--- src/rtl/tap_pkg.sv ---
// Shared types and helpers for the TapTempo button front end.
// Holds the arbiter state encoding, the tick divider computation and
// the width helper for the event channel index.
package tap_pkg;

  typedef enum logic [0:0] {
    s_idle  = 1'b0,
    s_offer = 1'b1
  } arb_state_e;

  // Number of clock cycles per timepulse tick (integer division).
  function automatic int calcDiv(input int clkPerNs, input int pulsePerNs);
    return pulsePerNs / clkPerNs;
  endfunction

  // Width of a channel index; never narrower than one bit.
  function automatic int idWidth(input int nBtn);
    return (nBtn > 1) ? $clog2(nBtn) : 1;
  endfunction

endpackage

--- src/rtl/tap_event_arbiter_tick_prescaler.sv ---
// Timepulse prescaler: tp_o is high for one cycle every DIV cycles.
// The first pulse appears DIV cycles after reset is released.
module tick_prescaler #(
  parameter int DIV = 102
) (
  input  logic clk_i,
  input  logic rst_i,
  output logic tp_o
);

  localparam int CW = (DIV > 2) ? $clog2(DIV) : 1;
  localparam logic [CW-1:0] LAST = CW'(DIV - 1);

  logic [CW-1:0] pcnt_q, pcnt_d;
  logic          tp_q;

  // Next count value, wrapping after DIV-1.
  always_comb begin
    pcnt_d = (pcnt_q == LAST) ? '0 : pcnt_q + CW'(1);
  end

  // Counter and registered tick output.
  always_ff @(posedge clk_i) begin
    if (rst_i) begin
      pcnt_q <= '0;
      tp_q   <= 1'b0;
    end else begin
      pcnt_q <= pcnt_d;
      tp_q   <= (pcnt_q == LAST);
    end
  end

  assign tp_o = tp_q;

endmodule

--- src/rtl/tap_event_arbiter.sv ---
// TapTempo button front end: shared debouncer tick, rising-edge capture
// into a pending vector, and round-robin arbitration onto a valid/ready
// event stream. Optional per-event tick timestamps are enabled with the
// TAP_TIMESTAMP_EN macro.
module tap_event_arbiter
  import tap_pkg::*;
#(
  parameter int N_BTN        = 4,
  parameter int CLK_PER_NS   = 40,
  parameter int PULSE_PER_NS = 4096,
  parameter int TS_WIDTH     = 16,
  localparam int ID_W        = idWidth(N_BTN)
) (
  input  logic                clk_i,
  input  logic                rst_i,
  output logic                tp_o,
  input  logic [N_BTN-1:0]    btn_i,
  output logic                evt_valid_o,
  input  logic                evt_ready_i,
  output logic [ID_W-1:0]     evt_id_o,
`ifdef TAP_TIMESTAMP_EN
  output logic [TS_WIDTH-1:0] evt_ts_o,
`endif
  output logic [N_BTN-1:0]    pend_o,
  output logic                ovf_o
);

  localparam int DIV = calcDiv(CLK_PER_NS, PULSE_PER_NS);

  if (N_BTN < 2) begin : gBadNBtn
    $error("tap_event_arbiter: N_BTN must be at least 2");
  end
  if (DIV < 2) begin : gBadDiv
    $error("tap_event_arbiter: PULSE_PER_NS/CLK_PER_NS must be at least 2");
  end
  if (TS_WIDTH < 1) begin : gBadTs
    $error("tap_event_arbiter: TS_WIDTH must be at least 1");
  end

  logic             tp;
  logic [N_BTN-1:0] btn_q;
  logic [N_BTN-1:0] pend_q, pend_d;
  logic [N_BTN-1:0] edgeVec, clrVec;
  logic             ovf_q, ovf_d;
  arb_state_e       state_q, state_d;
  logic [ID_W-1:0]  rrPtr_q, rrPtr_d;
  logic [ID_W-1:0]  evtId_q, evtId_d;
  logic [ID_W-1:0]  grantIdx;
  logic [ID_W:0]    candIdx;
  logic             grantFound;
  logic             grantNow;

  tick_prescaler #(
    .DIV (DIV)
  ) uPrescaler (
    .clk_i (clk_i),
    .rst_i (rst_i),
    .tp_o  (tp)
  );

  assign tp_o    = tp;
  assign edgeVec = btn_i & ~btn_q;

  // Find the first pending channel at or above rrPtr, wrapping modulo N_BTN.
  always_comb begin
    grantFound = 1'b0;
    grantIdx   = '0;
    candIdx    = '0;
    for (int i = 0; i < N_BTN; i++) begin
      candIdx = {1'b0, rrPtr_q} + (ID_W+1)'(i);
      if (candIdx >= (ID_W+1)'(N_BTN)) begin
        candIdx = candIdx - (ID_W+1)'(N_BTN);
      end
      if (!grantFound && pend_q[candIdx[ID_W-1:0]]) begin
        grantFound = 1'b1;
        grantIdx   = candIdx[ID_W-1:0];
      end
    end
  end

  assign grantNow = (state_q == s_idle) && grantFound;

  // Pending update: a new edge wins over a same-cycle grant clear.
  always_comb begin
    clrVec = grantNow ? (N_BTN'(1) << grantIdx) : '0;
    pend_d = (pend_q & ~clrVec) | edgeVec;
    ovf_d  = |(edgeVec & pend_q & ~clrVec);
  end

  // Offer FSM: grant from idle, hold the offer until the consumer accepts.
  always_comb begin
    state_d = state_q;
    evtId_d = evtId_q;
    rrPtr_d = rrPtr_q;
    case (state_q)
      s_idle: begin
        if (grantFound) begin
          state_d = s_offer;
          evtId_d = grantIdx;
        end
      end
      s_offer: begin
        if (evt_ready_i) begin
          state_d = s_idle;
          rrPtr_d = (evtId_q == ID_W'(N_BTN - 1)) ? '0 : evtId_q + ID_W'(1);
        end
      end
      default: state_d = s_idle;
    endcase
  end

  // Edge history, pending vector, overflow pulse and arbiter state.
  always_ff @(posedge clk_i) begin
    if (rst_i) begin
      btn_q   <= '0;
      pend_q  <= '0;
      ovf_q   <= 1'b0;
      state_q <= s_idle;
      rrPtr_q <= '0;
      evtId_q <= '0;
    end else begin
      btn_q   <= btn_i;
      pend_q  <= pend_d;
      ovf_q   <= ovf_d;
      state_q <= state_d;
      rrPtr_q <= rrPtr_d;
      evtId_q <= evtId_d;
    end
  end

  assign evt_valid_o = (state_q == s_offer);
  assign evt_id_o    = evtId_q;
  assign pend_o      = pend_q;
  assign ovf_o       = ovf_q;

`ifdef TAP_TIMESTAMP_EN
  logic [TS_WIDTH-1:0] tsCnt_q;
  logic [TS_WIDTH-1:0] ts_q [N_BTN];
  logic [TS_WIDTH-1:0] evtTs_q;
  logic [N_BTN-1:0]    capVec;

  assign capVec = edgeVec & (~pend_q | clrVec);

  // Tick counter, per-channel capture on new requests, copy out at grant.
  always_ff @(posedge clk_i) begin
    if (rst_i) begin
      tsCnt_q <= '0;
      evtTs_q <= '0;
      for (int k = 0; k < N_BTN; k++) begin
        ts_q[k] <= '0;
      end
    end else begin
      if (tp) begin
        tsCnt_q <= tsCnt_q + TS_WIDTH'(1);
      end
      for (int k = 0; k < N_BTN; k++) begin
        if (capVec[k]) begin
          ts_q[k] <= tsCnt_q;
        end
      end
      if (grantNow) begin
        evtTs_q <= ts_q[grantIdx];
      end
    end
  end

  assign evt_ts_o = evtTs_q;
`endif

endmodule

--- config.mk ---
export PLATFORM = ihp-sg13g2
export DESIGN_NAME = tap_event_arbiter
export DESIGN_NICKNAME = d
export VERILOG_FILES = /design/src/rtl/tap_pkg.sv /design/src/rtl/tap_event_arbiter_tick_prescaler.sv /design/src/rtl/tap_event_arbiter.sv
export SDC_FILE = /design/constraint.sdc
export NUM_CORES = 1
export LEC_CHECK = 0
export BUFFER_PORTS_ARGS = -buffer_cell sg13g2_buf_4
export CORE_ASPECT_RATIO = 0.8
export CORE_MARGIN = 20
export CORE_UTILIZATION = 40
export DETAILED_ROUTE_END_ITERATION = 6
export HOLD_SLACK_MARGIN = 0.12
export SYNTH_ARGS = -nofsm -noshare
export SYNTH_HDL_FRONTEND = slang
export SYNTH_SLANG_ARGS = --single-unit
--- constraint.sdc ---
create_clock -name clk_i -period 3.2 [get_ports clk_i]
set_input_delay 0 -clock clk_i [delete_from_list [all_inputs] [get_ports clk_i]]
set_output_delay 0 -clock clk_i [all_outputs]
set_load 0.02 [all_outputs]
* Yosys cells after proc, flatten, opt, wreduce, memory -nomap -nowiden
Index checks and enable logic that the tools add are counted.
** Operators by class
- Add/sub/neg operators :: 9
- $mul :: 0
- Divide/modulo/power cells :: 0
- Order comparisons :: 8
- Equal/unequal tests :: 2
- Shifts and indexed selects :: 1
- Muxes and demuxes :: 25
- Bitwise logic cells :: 8
- Reduce and logical (&&, ||, !) cells :: 11
** Operators with widths (count)
- 2-to-1 mux 2 bit :: 9
- AND 4 bit :: 4
- less-than comparator 2 x 3 -> 1 bit (second input constant) :: 4
- 2-to-1 mux 1 bit :: 10
- >= comparator 3 bit (second input constant) :: 3
- binary-select mux 1 bit (select 2 bit) :: 4
- inverter 4 bit :: 2
- subtractor 2 x 1 -> 2 bit (second input constant) :: 4
- adder 7 x 1 -> 7 bit (second input constant) :: 1
- == test 7 bit (second input constant) :: 1
- adder 2 x 2 -> 3 bit (second input constant) :: 2
- logical AND 1 bit :: 4
- 2-to-1 mux 4 bit :: 1
- OR 4 bit :: 1
- AND reduction 2 bit :: 2
- OR reduction 4 bit :: 1
- << shifter 1 x 2 -> 4 bit (first input constant) :: 1
- adder 2 x 1 -> 3 bit (second input constant) :: 1
- >= comparator 2 x 3 -> 1 bit (second input constant) :: 1
- zero test 1 bit :: 3
- adder 2 x 1 -> 2 bit (second input constant) :: 1
- == test 2 bit (second input constant) :: 1
- one-hot mux 1 bit (2 select lines) :: 1
- OR reduction 2 bit :: 1
- inverter 1 bit :: 1
** Storage, ports and cells
- Register bits after elaboration :: 22
- Bits in latches :: 0
- Memory bits (writable) :: 0
- Memory bits (read-only) :: 0
- Input port bits :: 7
- Output and inout port bits :: 9
- Logic and storage cells :: 72
- Memories kept :: 0

* Depth between registers and ports, before layout
Gate-level depths: netlist of the first run.
- Depth after elaboration :: 19
- Gate-level depth with buffers :: 7
- Mapped depth without buffers :: 6

* Modules after synthesis
From an unflattened synthesis of the first run, not the netlist that was laid out.
** Second synthesis, totals
- Cells, all modules :: 120
- Area, all modules :: 1950.3 um^2
** Modules (own cells, without submodules)
- tap_event_arbiter :: instances 1, cells an instance 83, area each 1284.4 um^2, sequential area each 685.8 um^2
- tick_prescaler :: instances 1, cells an instance 37, area each 665.8 um^2, sequential area each 391.9 um^2

* Least setup slack after synthesis of the first run
OpenSTA, ideal clock, no wires.
- Path type :: register to register
- Start point :: register pend_q[2] (netlist: pend_o[2])
- End point :: register ovf_q (netlist: ovf_o)
- Setup time :: 119 ps
- Arrival :: 976 ps
- Setup slack :: 2104 ps
- Stages on the path, launching flop included :: 7
- Path buffers :: 0
- Cells stage by stage :: dfrbpq_1 > nor2b_2 > a221oi_1 > or3_2 > a221oi_1 > nor3_1 > or2_1
** Between the ends
- Cells in the longest elaborated chain, start to end :: 17
** Ends and longest elaborated chain
- start: declaration :: line tap_event_arbiter.sv:42 : logic [N_BTN-1:0] pend_q, pend_d;
- start signal: assignment :: line tap_event_arbiter.sv:123 : pend_q <= pend_d;
- binary-select mux 1 bit (select 2 bit) :: line tap_event_arbiter.sv:74 : if (!grantFound && pend_q[candIdx[ID_W-1:0]]) begin
- 2-to-1 mux 1 bit (not written as such) :: line tap_event_arbiter.sv:74
- 2-to-1 mux 1 bit :: line tap_event_arbiter.sv:74
- zero test 1 bit :: line tap_event_arbiter.sv:74
- logical AND 1 bit :: line tap_event_arbiter.sv:74
- 2-to-1 mux 1 bit :: line tap_event_arbiter.sv:74
- zero test 1 bit :: line tap_event_arbiter.sv:74
- logical AND 1 bit :: line tap_event_arbiter.sv:74
- 2-to-1 mux 1 bit :: line tap_event_arbiter.sv:74
- zero test 1 bit :: line tap_event_arbiter.sv:74
- logical AND 1 bit :: line tap_event_arbiter.sv:74
- 2-to-1 mux 2 bit / 2-to-1 mux 1 bit (equally long branches) :: line tap_event_arbiter.sv:74
- << shifter 1 x 2 -> 4 bit / logical AND 1 bit (equally long branches) :: line tap_event_arbiter.sv:85, tap_event_arbiter.sv:81
- 2-to-1 mux 4 bit :: line tap_event_arbiter.sv:85 : clrVec = grantNow ? (N_BTN'(1) << grantIdx) : '0;
- inverter 4 bit :: line tap_event_arbiter.sv:87 : ovf_d = |(edgeVec & pend_q & ~clrVec);
- AND 4 bit * :: line tap_event_arbiter.sv:87
- OR reduction 4 bit * :: line tap_event_arbiter.sv:87
- end signal: assignment :: line tap_event_arbiter.sv:124 : ovf_q <= ovf_d;
- end: declaration :: line tap_event_arbiter.sv:44 : logic ovf_q, ovf_d;
Every way passes the cells marked *; elsewhere a longest branch is shown, timed or not. The select of a mux whose other input is x is not followed.
A chain may end at the register's enable or synchronous reset.

* Final worst setup path of the first run
- Start point :: register rrPtr_q[1]
- End point :: register ovf_q (netlist: ovf_o)
** Between the ends
- Cells in the longest elaborated chain, start to end :: 19
** Ends and longest elaborated chain
- start: declaration :: line tap_event_arbiter.sv:46 : logic [ID_W-1:0] rrPtr_q, rrPtr_d;
- start signal: assignment :: line tap_event_arbiter.sv:126 : rrPtr_q <= rrPtr_d;
- parallel branches: the longest is 15 deep, another holds adder 2 x 1 -> 3 bit
- 2-to-1 mux 4 bit * :: line tap_event_arbiter.sv:85
- inverter 4 bit * :: line tap_event_arbiter.sv:87
- AND 4 bit * :: line tap_event_arbiter.sv:87
- OR reduction 4 bit * :: line tap_event_arbiter.sv:87
Every way passes the cells marked *. The select of a mux whose other input is x is not followed.

==> impl_metrics.yaml, run 1 <==
run_status:
  outcome: "completed"
grt:
  grt_max_degree: 9
  overflow: 0
  grt_pass1_wl_um: 5299
  grt_use_total_pct: 3.918
  antenna_found_initial: 0
  grt_pass1_vias: 909
yosys:
  synthTopCellsByArea: "dfrbpq_1, a21oi_1, nor2_1"
  seq_area_frac_synth_pct: 54.75
  synth_top_cell_area_share_pct: 54.75
  ys_ff_latch: 22
  syn_inst: 119
  synthFlopType: "dfrbpq_1"
  yosysMostFrequentCell: "dfrbpq_1"
  synth_cell_types: 26
  avgSynthCellArea_sq_um: 16.54
  syn_area_sq_um: 1969
  yosysWarnings: 1
  synthTopCellsByCount: "dfrbpq_1, nor2_1, a21oi_1"
  yosys.area.top_type: "dfrbpq_1"
setup_path:
  r2r_cells: 6
  worst_setup_path_end_kind: "flip-flop"
  critPathMaxFanout: 7
  path_depth: 6
  setup.worst_path.start_class: "flip-flop"
  crit_buf_inv: 0
  cp.arrival_ns: 1.33
  crit_required_ns: 3.28
  crit_chain: "mux2_1 -> nand2_1 -> nand3b_1 -> a221oi_1 -> nor3_1 -> or2_1"
  worstSetupPathType: "flip-flop to flip-flop"
  path_delay_family: "simple AND/OR/NAND/NOR gates"
  crit_path_top_delay_cell: "dfrbpq_1"
  cpPeakStageDelay_ns: 0.26
drt:
  wl_metal4_um: 15
  route.detailed.drc: 0
  antenna_left: 0
  dr.pass1.iters: 4
  wirelength_um: 3167
  via_count: 858
  dr_wl_metal3_um: 1437
  wl_metal2_um: 1714
  viasPerCell: 5.077
  dr.first_iter.drc_count: 33
  wl_per_cell_um: 18.74
clock_network:
  htreeDepth: 2
  cts_sinks: 22
  clk_pin_slew_worst_paths_ns: 0.05
  cts_root_buf: "buf_4"
  postCtsSetupBuffers: 0
  insertion_delay_ns: 0.19
  clockBufferDepth: 2
  cts_buffers: 5
  cts_tree: "done"
timing:
  hold_viol_final: 0
  drv_fanout: 0
  fmax_ghz: 0.7975
  fin_setup_tns_ns: 0
  fin_skew_ns: 0.003333
  maxSlewHeadroom_pct: 88.49
  finalSetupViolations: 0
  rsz0062_at_grt: "no"
  min_period_ns: 1.254
  slew_viol_final: 0
  finalCritPeriodShare_pct: 39.18
  worst_pin_slew_ns: 0.2886
die:
  die_h_um: 102.7
  start_util_pct: 44.38
  die-area_sq_um: 12170
  coreArea_sq_um: 4436
  die-width_um: 118.4
  ioPinCount: 16
  taps: 0
  num_rows: 15
worst_hold_path:
  hold_class: "flip-flop to flip-flop"
  hold_depth: 1
layout:
  area_growth_pct: 27.93
  fin_util_pct: 56.77
  fin_cells: 169
  num_antenna_cells: 0
  fin_nets: 176
  layout-drive-gt1-share_pct: 13.02
placed_design:
  post-place-cells: 156
  dp_hpwl_um: 2547
  finalWeightedCongestion: 0.4842
  io_buffers: 15
power:
  ir_worst_vdd_mv: 1.585
  leakagePower_uw: 0.1329
  powerDensity_nw_per_um2: 236.2
flow_run:
  cap_violations: 0
==> worst reg2reg max path, delay by kind of cell, from the launching register on <==
kind            cells  stage delay, ns
flops               1            0.26
simple gates        4            0.48
compound gates      1            0.22
mux                 1            0.19
==> cell families (layout without fill, tap and decap cells) <==
logic type	Yosys count	after routing	synth area share, %
and+or+nand+nor	56	56	24.61
AOI/OAI and AO/OA	25	25	12.44
DFF	22	22	54.75
buffers and inverters	9	38	3.226
xor gates and xnor gates	5	5	3.687
other	1	22	0.3687
muxes	1	1	0.9217
==> report_power, final <==
part | switching [uW] | internal (uW) | total, uW
Sequential | 10.9 | 390 | 401
Combinational | 36.4 | 37.0 | 73.3
Clock | 61.2 | 59.5 | 121
Total | 108 | 486 | 595
==> layout by cell type, fill, tap and decap left out <==
cell / n
nand2_1: 8
nor3_1: 1
nor2b_2: 1
xnor2_1: 4
nand3_1: 1
mux2_1: 1
nand3b_1: 1
o21ai_1: 8
nor4_1: 2
or3_2: 1
tiehi: 22
buf_1: 4
a221oi_1: 3
dfrbpq_1: 22
or2_1: 1
nand2b_1: 11
nor2_1: 16
inv_1: 8
a21oi_1: 13
xor2_1: 1
and3_1: 1
nor2b_1: 11
dlygate4sd3_1: 6
and2_1: 1
buf_4: 20
a22oi_1: 1
==> what timing repair did <==
item                                   in CTS  in global routing
endpoints found under the hold margin      21                  0
setup endpoints to repair                   0                  0
gates resized for setup                     0                  0
hold buffers                                6                  0
==> path summary, 6_finish.rpt <==
kind	startpoint	end	slack [ns]
min	uPrescaler.pcnt_q[0]$_SDFF_PP0_	uPrescaler.pcnt_q[0]$_SDFF_PP0_	0.32
min reg2reg	uPrescaler.pcnt_q[0]$_SDFF_PP0_	uPrescaler.pcnt_q[0]$_SDFF_PP0_	0.32
max reg2reg	rrPtr_q[1]$_SDFFE_PP0P_	ovf_o$_SDFF_PP0_	1.95
max	rrPtr_q[1]$_SDFFE_PP0P_	ovf_o$_SDFF_PP0_	1.95
==> flip-flops by register name (all words and copies together), names as in the netlist <==
name and count:
rrPtr_q 2, evt_valid_o 1, ovf_o 1, pend_o 4, uPrescaler.pcnt_q 7, btn_q 4
uPrescaler.tp_o 1, evt_id_o 2
==> metrics by stage <==
stage | power (uW) | worst slack [ns] | hold WS [ns] | cell area [sq um]
after floorplan | 448.7 | 2.104 | 0.09013 | 2121
after global placement | 472.6 | 2.038 | 0.1448 | 2337
after detailed placement | 474.5 | 1.949 | 0.1473 | 2337
after CTS | 600.4 | 1.936 | 0.3140 | 2518
after global routing | 617.9 | 1.826 | 0.3244 | 2518
final | 594.9 | 1.946 | 0.3169 | 2518
==> per-layer routing <==
metal / vias up / part of all wire (%) / track usage, %
Metal4: 0 / 0.47 / 0
Metal3: 6 / 45 / 6.510
Metal2: 363 / 54 / 9.516
Metal1: 489 / - / -
Metal5: - / 0 / 0
==> cell type report <==
type	instances	area [sq um]
inverters	6	32.66
repair buffers	25	344.7
flip-flops and latches	22	1078
tie cells	22	159.7
clock inverters	2	10.89
clock buffers	5	72.58
fillers	249	1918
multi-input cells	87	820.1
Note: power is estimated with default switching activity, not from simulation.
==> run 2: changes to the inputs <==
clock period = 1.3 ns   (was 3.2 ns; I/O delays follow)
==> run 2 against run 1 <==
  * Global-route usage rose by 0.20 points
  * Fmax rose by 6.5%
  * Sequential power is 150% higher
  * Utilization unchanged
  * Register-to-register slack worse by 1.8 ns
  * Die area unchanged
  * Design area unchanged
  * First-iteration DRC count increased by 58%
  * Worst setup slack worse by 1.8 ns
  * Non-clock buffer count unchanged
  * Final cell count unchanged
  * Largest power group unchanged
==> impl_metrics.yaml, run 2 (synthesis gave the netlist of run 1 again) <==
clock_network:
  cts_tree: "done"
  clockBufferDepth: 2
  cts_buffers: 5
  cts-resized-gates: 0
  cts_root_buf: "buf_4"
  clk_pin_slew_worst_paths_ns: 0.04
  htreeDepth: 2
  insertion_delay_ns: 0.19
  cts_sinks: 22
  postCtsSetupBuffers: 0
  ctsHoldBuffers: 6
grt:
  grt_pass1_vias: 932
  antenna_found_initial: 0
  grt_max_degree: 9
  grt_pass1_wl_um: 5371
  grt_use_total_pct: 4.120
  overflow: 0
timing:
  hold_viol_final: 0
  fin_hold_ws_ns: 0.3072
  min_period_ns: 1.177
  finalCritPeriodShare_pct: 90.55
  maxSlewHeadroom_pct: 88.67
  rsz0062_at_grt: "no"
  fmax_ghz: 0.8495
  drv_fanout: 0
  slew_viol_final: 0
  worst_pin_slew_ns: 0.2842
  fin_skew_ns: 0.002000
  finalSetupViolations: 0
  fin_setup_tns_ns: 0
placed_design:
  dp_hpwl_um: 2497
  io_buffers: 15
  finalWeightedCongestion: 0.4838
  dpl_cell_area_sq_um: 2337
worst_hold_path:
  hold_depth: 1
  hold_class: "flip-flop to flip-flop"
  worstHoldStart: "uPrescaler.pcnt_q[0]$_SDFF_PP0_"
layout:
  largest_reg_flops: 7
  regMostFlops: "uPrescaler.pcnt_q"
  fin_area_sq_um: 2518
  final_cell_mix: "dfrbpq_1, tiehi, buf_4"
  fin_util_pct: 56.77
  num_antenna_cells: 0
  layout-drive-gt1-share_pct: 13.02
  fin_nets: 176
  area_growth_pct: 27.93
die:
  ioPinCount: 16
  die_h_um: 102.7
  start_util_pct: 44.38
  coreArea_sq_um: 4436
  die-width_um: 118.4
  die-area_sq_um: 12170
  num_rows: 15
  taps: 0
power:
  ir_worst_vdd_mv: 3.758
  leakagePower_uw: 0.1313
  power_uw: 1467
  powerDensity_nw_per_um2: 582.4
setup_path:
  worst_setup_path_end_kind: "flip-flop"
  path_delay_family: "simple AND/OR/NAND/NOR gates"
  r2r_cells: 6
  cpPeakStageDelay_ns: 0.28
  timing.rr.start: "rrPtr_q[1]$_SDFFE_PP0P_"
  crit_required_ns: 1.38
  crit_chain: "mux2_1 -> nand2_1 -> nand3b_1 -> a221oi_1 -> nor3_1 -> or2_1"
  crit_buf_inv: 0
  critPathMaxFanout: 7
  cp.arrival_ns: 1.26
  setup.worst_path.start_class: "flip-flop"
  worstSetupPathType: "flip-flop to flip-flop"
  path_depth: 6
  critPathLaunch: "rrPtr_q[1]$_SDFFE_PP0P_"
  crit_path_top_delay_cell: "dfrbpq_1"
drt:
  wirelength_um: 3227
  wl_per_cell_um: 19.09
  dr.first_iter.drc_count: 52
  route.detailed.drc: 0
  dr.pass1.iters: 4
  viasPerCell: 5.059
  antenna_left: 0
  via_count: 855
flow_run:
  cap_violations: 0
run_status:
  outcome: "completed"
## run 2: final cells by class
cell class                 instances  area (sq um)
clock inverter                     2         10.89
multi-input combinational         87         820.1
fill                             253          1918
inverter                           6         32.66
timing repair buffer              25         344.7
sequential                        22          1078
clock buffer                       5         72.58
tie                               22         159.7
## run 2: final timing paths
| kind | end | slack, ns |
|---|---|---|
| worst max-delay path | ovf_o$_SDFF_PP0_ | 0.12 |
| worst min-delay path | uPrescaler.pcnt_q[0]$_SDFF_PP0_ | 0.31 |
| worst max register to register | ovf_o$_SDFF_PP0_ | 0.12 |
| worst min register to register | uPrescaler.pcnt_q[0]$_SDFF_PP0_ | 0.31 |
## run 2: where the power goes
group          internal (uW)  switching (uW)
Clock                    146             153
Combinational           91.8            87.9
Sequential               960            28.1
## run 2: through the flow
step | worst slack (ns) | std cells
finish | 0.1229 | 169
global route | 0.04524 | 169
CTS | 0.1287 | 169
detailed placement | 0.1433 | 156
global placement | 0.1709 | 156
floorplan | 0.2044 | 140
## run 2: worst register-to-register path, stage by stage (launching register included)
cell      delay [ns]
dfrbpq_1        0.28
mux2_1          0.21
nand2_1         0.05
nand3b_1        0.16
a221oi_1        0.18
nor3_1          0.07
or2_1           0.12
## run 2: routing by layer
layer	wire, um	track usage, %
Metal2	1706	10.41
Metal3	1426	6.539
Metal4	94	0
Metal5	0	0
==> run 3: changes to the inputs <==
==> constraint.sdc (replaced) <==
create_clock -name clk_i -period 1.1 [get_ports clk_i]
set_input_delay 0.11 -clock clk_i [delete_from_list [all_inputs] [get_ports clk_i]]
set_output_delay 0.11 -clock clk_i [all_outputs]
set_load 0.02 [all_outputs]
==> run 3 against run 2 <==
  * Largest cell class unchanged
  * The run now ends with setup timing unresolved
  * Non-clock buffer count rose by 12
  * Clock skew barely moved
  * Fmax rose by 1.9%
  * Power rose by 20%
  * Combinational power rose by 36%
==> impl_metrics.yaml, run 3 (synthesis gave the netlist of run 1 again) <==
clock_network:
  cts_buffers: 5
  cts_root_buf: "buf_4"
  htreeDepth: 2
  cts_sinks: 22
  clk_pin_slew_worst_paths_ns: 0.04
  insertion_delay_ns: 0.19
  clockBufferDepth: 2
  cts_tree: "done"
drt:
  wirelength_um: 3389
  antenna_left: 0
  dr.first_iter.drc_count: 28
  route.detailed.drc: 0
  dr.pass1.iters: 3
  via_count: 911
  viasPerCell: 5.033
  wl_per_cell_um: 18.72
placed_design:
  dpl_cell_area_sq_um: 2373
  finalWeightedCongestion: 0.4772
  io_buffers: 15
  dp_hpwl_um: 2581
  post-place-cells: 161
layout:
  final_cell_mix: "tiehi, buf_4, dfrbpq_1"
  area_growth_pct: 34.65
  num_antenna_cells: 0
  fin_area_sq_um: 2651
  fin_cells: 181
  fin_nets: 188
  layout-drive-gt1-share_pct: 20.44
  regMostFlops: "uPrescaler.pcnt_q"
  layout_commonest_cell: "tiehi"
  fin_util_pct: 59.75
  largest_reg_flops: 7
timing:
  finalCritPeriodShare_pct: 105.1
  maxSlewHeadroom_pct: 87.51
  fin_ws_ns: -0.05569
  min_period_ns: 1.156
  slew_viol_final: 0
  finalSetupViolations: 1
  fmax_ghz: 0.8653
  worst_pin_slew_ns: 0.3131
  fin_skew_ns: 0.002104
  drv_fanout: 0
  hold_viol_final: 0
  fin_hold_ws_ns: 0.2179
  rsz0062_at_grt: "yes"
grt:
  grt_pass1_wl_um: 5652
  grt_max_degree: 9
  antenna_found_initial: 0
  grt_pass1_vias: 1011
  grt_use_total_pct: 4.254
  overflow: 0
die:
  ioPinCount: 16
  coreArea_sq_um: 4436
  num_rows: 15
  start_util_pct: 44.38
  die-width_um: 118.4
  die-area_sq_um: 12170
  taps: 0
  die_h_um: 102.7
power:
  leakagePower_uw: 0.1261
  clockPowerShare_pct: 19.8
  power_switching_uw: 325.3
  power_uw: 1760
  powerDensity_nw_per_um2: 663.9
  ir_worst_vdd_mv: 6.285
  internal-power_uw: 1434
  sw_frac_of_total_pct: 18.48
  p_comb_share_pct: 13.9
  seqPwrFrac_pct: 66.3
setup_path:
  setup.worst_path.start_class: "flip-flop"
  cp.arrival_ns: 1.24
  worstSetupPathType: "flip-flop to flip-flop"
  critPathMaxFanout: 4
  crit_required_ns: 1.18
  worst_setup_path_end_kind: "flip-flop"
run_status:
  violations: "setup timing"
  outcome: "finished, violations left"
flow_run:
  cap_violations: 0
worst_hold_path:
  hold_class: "input port to flip-flop"
## run 3: layer usage
metal / routed length, um / global-route usage (%) / vias up
Metal1: - / - / 515
Metal2: 1777 / 10.56 / 388
Metal3: 1547 / 6.892 / 8
Metal4: 63 / 0 / 0
Metal5: 0 / 0 / -
## run 3: metrics by stage
stage                     setup slack, ns  setup TNS [ns]
after floorplan                  0.004360               0
after global placement            0.04539               0
after detailed placement         -0.02719        -0.03735
after CTS                       0.0005053               0
after global routing             -0.07821         -0.1612
final                            -0.05569        -0.05569
## run 3: cell type report
cell class / instances / area, sq um
inverters: 6 / 34.47
clock inverters: 2 / 10.89
fillers: 239 / 1785
repair buffers: 37 / 424.6
flip-flops and latches: 22 / 1085
tie cells: 22 / 159.7
clock buffers: 5 / 72.58
multi-input cells: 87 / 863.7
## run 3: power groups by stage
| stage | clock network [uW] | registers [uW] | logic, uW |
|---|---|---|---|
| 4_1_cts | 368 | 1170 | 221 |
| 3_5_place_dp | 0 | 1180 | 209 |
| 2_1_floorplan | 0 | 1190 | 118 |
| 6_report | 348 | 1170 | 245 |
| 5_1_grt | 394 | 1170 | 270 |
| 3_3_place_gp | 0 | 1180 | 206 |
## run 3: path summary, 6_finish.rpt
check	from	depth (start not counted)	slack, ns	to
max	rrPtr_q[1]$_SDFFE_PP0P_	7	-0.06	ovf_o$_SDFF_PP0_
min	evt_ready_i	5	0.22	rrPtr_q[0]$_SDFFE_PP0P_
max reg2reg	rrPtr_q[1]$_SDFFE_PP0P_	7	-0.06	ovf_o$_SDFF_PP0_
min reg2reg	uPrescaler.pcnt_q[0]$_SDFF_PP0_	1	0.30	uPrescaler.pcnt_q[0]$_SDFF_PP0_
## run 3: timing repair
action / CTS / global route
pin swaps: 1 / 10
hold endpoints to repair: 7 / 0
setup buffers: 0 / 8
resized for setup: 2 / 13
setup endpoints to repair: 2 / 11
hold buffers: 5 / 0
## run 3: critical path: stages (launching register included)
cell      delay [ns]
dfrbpq_2        0.22
mux2_1          0.19
nand2_2         0.04
nand3b_1        0.15
buf_1           0.11
a221oi_1        0.16
nor3_1          0.07
or2_1           0.10
